File: src/rtl/sub_pkg.sv
// sub_pkg: shared constants for the borrow-propagating subtractor slice
package sub_pkg;
    localparam int SUB_DEFAULT_WIDTH = 1;
endpackage

File: src/rtl/full_subtractor_cell.sv
// full_subtractor_cell: 1-bit combinational full subtractor (a - b - bin)
module full_subtractor_cell (
    input  logic a,
    input  logic b,
    input  logic bin,
    output logic diff,
    output logic bout
);
    assign diff = a ^ b ^ bin;
    assign bout = (~a & b) | (~a & bin) | (b & bin);
endmodule

File: src/rtl/full_subtractor_design.sv
// full_subtractor_design: ripple-borrow a - b - bin with optional registered output stage
module full_subtractor_design
    import sub_pkg::*;
#(
    parameter int WIDTH   = SUB_DEFAULT_WIDTH,
    parameter bit REG_OUT = 1'b1
) (
    input  logic             clk,
    input  logic             rst_n,
    input  logic             in_valid,
    input  logic [WIDTH-1:0] a,
    input  logic [WIDTH-1:0] b,
    input  logic             bin,
    output logic [WIDTH-1:0] diff,
    output logic             bout,
    output logic             out_valid
);
    logic [WIDTH:0]   br;
    logic [WIDTH-1:0] d;
    assign br[0] = bin;
    for (genvar i = 0; i < WIDTH; i++) begin : g_cell
        full_subtractor_cell u_cell (
            .a   (a[i]),
            .b   (b[i]),
            .bin (br[i]),
            .diff(d[i]),
            .bout(br[i+1])
        );
    end
    if (REG_OUT) begin : g_reg
        // result registers only load on accepted operands; idle cycles hold the last result
        always_ff @(posedge clk or negedge rst_n) begin
            if (!rst_n) begin
                diff      <= '0;
                bout      <= 1'b0;
                out_valid <= 1'b0;
            end else begin
                out_valid <= in_valid;
                if (in_valid) begin
                    diff <= d;
                    bout <= br[WIDTH];
                end
            end
        end
    end else begin : g_comb
        logic unused_clk;
        assign unused_clk = clk;
        assign diff      = d;
        assign bout      = br[WIDTH];
        assign out_valid = in_valid & rst_n;
    end
endmodule

File: config.mk
export PLATFORM = asap7
export DESIGN_NAME = full_subtractor_design
export DESIGN_NICKNAME = d
export VERILOG_FILES = /design/src/rtl/sub_pkg.sv /design/src/rtl/full_subtractor_cell.sv /design/src/rtl/full_subtractor_design.sv
export SDC_FILE = /design/constraint.sdc
export NUM_CORES = 1
export LEC_CHECK = 0
export ABC_AREA = 1
export BUFFER_PORTS_ARGS = -buffer_cell BUFx2_ASAP7_75t_R
export CAP_MARGIN = 40
export CORE_AREA = 0.5 0.5 4.6 4.8
export CORNER = TC
export CTS_BUF_LIST = BUFx16f_ASAP7_75t_R
export CTS_CLUSTER_DIAMETER = 10
export CTS_CLUSTER_SIZE = 30
export DETAILED_ROUTE_END_ITERATION = 6
export DIE_AREA = 0 0 5.1 5.3
export MAX_ROUTING_LAYER = M5
export SLEW_MARGIN = 20
export SYNTH_ARGS = -nofsm -noshare
export SYNTH_HDL_FRONTEND = slang
export SYNTH_SLANG_ARGS = --single-unit
File: constraint.sdc
# times in ps, capacitances in fF
create_clock -name clk -period 299 [get_ports clk]
set_clock_uncertainty 10 [all_clocks]
set_input_delay 44.85 -clock clk [delete_from_list [all_inputs] [get_ports clk]]
set_output_delay 44.85 -clock clk [all_outputs]
set_load 0.5 [all_outputs]
Word level (Yosys, flattened, before mapping):

Index checks and enable logic that the tools add are counted.

* bitwise logic cells: 8

Operator list (number)
* $and 1x1->1: 3
* $or 1x1->1: 2
* $xor 1x1->1: 2
* $not 1->1: 1

* flip-flop bits (word level): 3
* input port bits: 6
* output and inout port bits: 3
* logic and storage cells: 11

Longest topological paths before layout:

Gate-level depths: netlist (run 1).

* word-level depth: 4
* gate-level depth with buffers: 5
* gate-level depth less buffers: 5

Hierarchy:

From an unflattened synthesis (run 1), not the netlist that was laid out.

* cells, all modules: 14
* area total of the unflattened synthesis: 2.070 sq um

By module, submodules not included
* full_subtractor_design: instances 1, cells an instance 11, area each 1.720 sq um, sequential area each 1.137 sq um
* full_subtractor_cell: instances 1, cells an instance 3, area each 0.350 sq um, sequential area each 0.000 sq um

Worst setup path after synthesis (run 1):

Ideal clock, no wire load.

* path kind: in2reg
* start point: in a
* end point: reg diff
* setup time: 26.9 ps
* data arrival time: 121.8 ps
* data required time: 262.1 ps
* setup slack: 140.2 ps
* cell stages on the path: 4
* buffers on the path: 0
* cell sequence: INVx1 > FAx1 > NAND2x1 > OAI21x1

* longest elaborated chain between the ends: 2

RTL lines
* start, declared: RTL line full_subtractor_design.sv:11 `input logic [WIDTH-1:0] a,`
* $xor 1x1->1 (2 in series): RTL line full_subtractor_cell.sv:9 `assign diff = a ^ b ^ bin;`
* via d: RTL line full_subtractor_design.sv:19 `logic [WIDTH-1:0] d;`
* end signal, assigned: RTL line full_subtractor_design.sv:34 `diff <= '0;`
* end signal, assigned: RTL line full_subtractor_design.sv:40 `diff <= d;`
* end, declared: RTL line full_subtractor_design.sv:14 `output logic [WIDTH-1:0] diff,`

The timed path passes the listed nets, and every way through them passes these cells.
A chain may end at the register's enable or synchronous reset.

Worst setup path after layout (run 1):

* start point: reg bout
* end point: out bout

RTL lines
* start, declared: RTL line full_subtractor_design.sv:15 `output logic bout,`
* start signal, assigned: RTL line full_subtractor_design.sv:41 `bout <= br[WIDTH];`

No word-level cell between the ends.

==> results of run 1 <==
[per-stage QoR]
| stage | util [%] | instance area [um^2] |
|---|---|---|
| 6_report | 30.0 | 4.91 |
| 5_1_grt | 30.0 | 4.91 |
| 4_1_cts | 30.0 | 4.91 |
| 3_5_place_dp | 23.4 | 3.83 |
| 3_3_place_gp | 23.4 | 3.83 |
| 2_1_floorplan | - | 2.38 |
[path summary, 6_finish.rpt]
check / end / slack, ps / cells past startpoint
max: bout / 116 / 2
min: bout / 9 / 2
max reg2reg: bout / 175 / 3
min reg2reg: diff / 47 / 1
max in group asynchronous: out_valid / 257 / 2
min in group clk: out_valid / 14 / 1
[worst max-delay path, cell delays in order, from the launching register on]
cell,delay [ps]
DFFASRHQNx1,61
INVx3,14
BUFx2,19
[area by class of cell]
type	instances	area share [%]
sequential	3	23.1
clock buffer	3	19.6
tap	30	17.8
multi-input combinational	6	16.0
timing repair buffer	9	13.4
inverter	6	6.53
tie	3	2.67
clock inverter	1	0.890
[kinds of logic (layout without fill, tap and decap cells)]
kind of cell / after synthesis / after routing
fa+ha+maj: 1 / 1
other cells: 1 / 3
flops: 3 / 3
compound gates: 1 / 1
buf+inv: 6 / 19
simple gates: 4 / 4
[power groups by stage]
stage / combinational [uW] / clock (uW) / sequential [uW]
2_1_floorplan: 4.32 / 0 / 12.0
3_3_place_gp: 7.65 / 0 / 12.0
3_5_place_dp: 7.75 / 0 / 12.1
4_1_cts: 7.98 / 82.7 / 12.0
5_1_grt: 8.31 / 83.7 / 12.0
6_report: 7.86 / 81.8 / 11.9
[flip-flops by register name, indices dropped and copies added (netlist names)]
register	flops
out_valid	1
diff	1
bout	1
[cells in the final DEF, fill, tap and decap left out, drive strengths merged]
master,count
INV,7
OAI21,1
NAND2,4
BUF,12
FA,1
DFFASRHQN,3
TIEHI,3
[per-layer routing]
layer  wire [um]  share of wire, %  up-vias  track usage [%]
M5             3               8.6        0             3.33
M4             6                17        3             3.36
M7             0                 0        -                -
M3            12                34       13             3.06
M6             0                 0        0                -
M2            13                37       74             3.76
M1             -                 -       66                -
[Yosys cell counts]
cell type	instances	area [um^2]
TIEHIx1	1	0.0437
INVx3	2	0.146
NAND2x1	2	0.175
FAx1	1	0.204
DFFASRHQNx1	3	1.14
NAND2x2	2	0.292
OAI21x1	1	0.117
INVx1	4	0.175
==> flow_summary.yaml, run 1 <==
timing:
  finalCritPeriodShare_pct: 61.3
  rsz0062_at_grt: "no"
  fmax_mhz: 5450
  min_period_ps: 183
  setup_slack_ps: 116
  maxSlewHeadroom_pct: 85.9
  drv_slew: 0
  tightest_slew_ps: 45.2
  fin_tns_setup_ps: 0
  fin_hold_ws_ps: 8.56
  setup_viol: 0
  hold_viol: 0
power:
  swShare_pct: 16.9
  ir_drop_mv: 6.36
  power_frac_clock_pct: 80.5
  switching_power_uw: 17.2
  leakage_uw: 0.00344
  cellPowerDensity_nw_per_um2: 20700
  comb_power_share_pct: 7.7
  p_int_uw: 84.5
  pwr-share-seq_pct: 11.7
  power.total_uw: 102
global_route:
  grt_overflow: 0
  grt_max_degree: 6
  grt_pass1_vias: 174
  grtUsageTotal_pct: 3.35
  grt_pass1_wl_um: 64
floorplan:
  core-area_um2: 16.4
  die_x_um: 5.10
  start_util_pct: 14.0
  rows: 15
  ios: 9
  die_h_um: 5.30
  die_area_um2: 27.0
synthesis:
  synthCells: 16
  syn_avg_cell_area_um2: 0.143
  synth-xor-area-share_pct: 0
  synthAdderAreaFrac_pct: 8.92
  yosysWarnings: 1
  synth-compound-area-share_pct: 5.10
  synth_comb_area_leader: "simple AND/OR/NAND/NOR gates"
  synth_seq_area_share_pct: 49.7
  synthSimpleGateAreaFrac_pct: 20.4
  synthesis.area_um2: 2.29
  ys_types: 8
  ys_ff_latch: 3
setup_path:
  crit_path_max_fanout: 2
  r2r_start: "bout"
  cp.required_ps: 244
  startpoint: "bout"
  critPathKind: "flip-flop to output pin"
  end_kind: "output pin"
  cp.arrival_ps: 129
  start_kind: "flip-flop"
final_layout:
  num-nets-final: 39
  nFillCells: 94
  multi_input_area_um2: 0.787
  syn2layout_area_growth_pct: 115
  n_antenna_cell: 0
  drive_above_1_share_pct: 51.6
  instances_no_fill: 61
  seqCellArea_um2: 1.14
route:
  drc: 0
  wl_per_cell_um: 0.574
  via_per_inst: 2.56
  vias: 156
  firstDrtPassIters: 1
  drt_iter0_drc: 0
  drt_wl_total_um: 35
  antenna_left: 0
clocking:
  clk_pin_slew_worst_paths_ps: 6
  postCtsSetupRepairBufs: 0
  cts_tree: "done"
  insertion_delay_ps: 33
  h-tree-depth: 1
  cts_hold_buf: 1
  clock_path_buffers: 2
  cts_made_buffers: 3
  cts.sinks: 3
  cts_resized: 0
  cts_root_buf: "BUFx16f"
outcome:
  outcome: "completed"
place:
  gp_congestion: 0.521
  dp_hpwl_um: 30
  port_buffers: 8
  dp_slack_ps: 118
  placed_cells: 56
flow_run:
  maxCapViolCount: 0
min_path:
  hold_path_class: "input pin to asynchronous set/reset pin"
(Power assumes the default switching activity.)
==> inputs of run 2 (changes only) <==
- ABC_AREA: 1 -> 0
- clock period: 299 -> 170 ps (I/O delays scaled with it)
==> run 2 against run 1 <==
  * Global-route usage decreased by 0.15 points
  * Worst setup slack got worse by 110 ps
  * Utilization fell by 1.2 points
  * Synthesized cell count down 19%
  * Largest cell class unchanged
==> flow_summary.yaml, run 2 <==
synthesis:
  yosysTopAreaCell: "DFFASRHQNx1"
  synthesis.area_um2: 1.95
  async_reset_ff_share_pct: 100
  yosysWarnings: 1
  synth_top_area_share_pct: 58.2
  ys_ff_latch: 3
  synthTopCellsByCount: "DFFASRHQNx1 (3), INVx1 (3)"
  ys_types: 9
  synth_seq_area_share_pct: 58.2
  ys_top_cells_by_area: "DFFASRHQNx1 (58%), FAx1 (10%), INVx1 (6.7%)"
  synthCells: 13
  syn_avg_cell_area_um2: 0.150
  synth_ff_type: "DFFASRHQNx1"
clocking:
  insertion_delay_ps: 33
  cts_root_buf: "BUFx16f"
  cts_made_buffers: 3
  clock_path_buffers: 2
  cts_hold_buf: 3
  h-tree-depth: 1
  cts_tree: "done"
  postCtsSetupRepairBufs: 0
  cts.sinks: 3
  cts_resized: 0
  clk_pin_slew_worst_paths_ps: 6
floorplan:
  die_area_um2: 27.0
  ios: 9
  die_h_um: 5.30
  die_x_um: 5.10
  rows: 15
  core-area_um2: 16.4
  start_util_pct: 11.9
global_route:
  grt_max_degree: 6
  grt_overflow: 0
  grt_pass1_vias: 170
  grtUsageTotal_pct: 3.20
  grt_pass1_wl_um: 62
route:
  antenna_left: 0
  via_per_inst: 2.52
  drt_wl_total_um: 33
  drc: 0
  drt_iter0_drc: 0
  wl_per_cell_um: 0.550
  firstDrtPassIters: 1
  vias: 151
setup_path:
  path_delay_family: "flip-flops"
  end_kind: "output pin"
  cp_slowest_cell: "DFFASRHQNx1"
  r2r_start: "diff"
  critPathKind: "flip-flop to output pin"
  cp.arrival_ps: 127
  crit_path_max_fanout: 2
  max_stage_delay_ps: 62
  critPathBufInv: 2
  startpoint: "diff"
  crit_chain: "INVx1, BUFx2"
  cp.required_ps: 135
  start_kind: "flip-flop"
power:
  leakage_uw: 0.00334
  ir_drop_mv: 8.68
  power.total_uw: 178
  cellPowerDensity_nw_per_um2: 37600
min_path:
  hold_path_class: "input pin to asynchronous set/reset pin"
final_layout:
  top_regs: "bout x1, diff x1, out_valid x1"
  n_antenna_cell: 0
  syn2layout_area_growth_pct: 142
  drive_above_1_share_pct: 56.7
  num-nets-final: 38
  final_cell_mix: "BUFx2 (11), INVx1 (4), DFFASRHQNx1 (3), TIEHIx1 (3), BUFx16f (3)"
  final_common_cell: "BUFx2"
timing:
  tightest_slew_ps: 38.2
  maxSlewHeadroom_pct: 88.1
  fmax_mhz: 6170
  fin_tns_setup_ps: 0
  drv_slew: 0
  min_period_ps: 162
  hold_viol: 0
  finalCritPeriodShare_pct: 95.4
  setup_viol: 0
  rsz0062_at_grt: "no"
place:
  dp_hpwl_um: 27.4
  port_buffers: 8
  gp_congestion: 0.502
flow_run:
  maxCapViolCount: 0
outcome:
  outcome: "completed"
[run 2: final timing paths]
path	endpoint	slack (ps)	cells after the start
max in group asynchronous	diff	131	3
worst min-delay path	out_valid	5	3
worst min register to register	bout	63	2
worst max register to register	diff	49	2
worst max-delay path	diff	8	2
min in group clk	out_valid	8	2
[run 2: where the power goes]
group	switching, uW	internal, uW	total, uW
clock	21.6	122	144
sequential	1.30	19.9	21.2
combinational	5.11	7.39	12.5
total	28.0	150	178
[run 2: through the flow]
step           util, %  cell area (um^2)  worst slack (ps)  hold slack, ps  instances
2_1_floorplan        -              2.04              45.5           -5.66         15
3_3_place_gp      21.3              3.50              25.6            9.19         53
3_5_place_dp      21.3              3.50              25.3            9.28         53
4_1_cts           28.8              4.72              7.08            4.89         60
5_1_grt           28.8              4.72              3.25            4.87         60
6_report          28.8              4.72              7.88            4.74         60
[run 2: area by class of cell]
class	instances	area [um^2]
Tie cell	3	0.131
Sequential cell	3	1.14
Clock inverter	1	0.0437
Inverter	4	0.190
Fill cell	91	11.7
Multi-Input combinational cell	5	0.583
Timing Repair Buffer	11	0.802
Tap cell	30	0.875
Clock buffer	3	0.962
[run 2: metal layers]
metal	vias to the layer above	wire (um)	track usage, %
M5	0	3	2.83
M7	-	0	-
M4	3	5	2.83
M2	73	12	5.07
M1	64	-	-
M3	11	11	2.33
M6	0	0	-
[run 2: logic make-up after synthesis]
logic type	after synthesis	share of synthesized area (%)
and+or+nand+nor	2	8.96
DFF	3	58.2
other	1	2.24
adders and majority gates	1	10.4
buffers and inverters	4	9.70
AOI/OAI and AO/OA	2	10.4
[run 2: worst reg2reg max path, delay by kind of cell, from the launching register on]
kind / cells / stage delay, ps
AO/OA/AOI/OAI: 1 / 17
AND/OR/NAND/NOR: 1 / 15
flip-flops: 1 / 62
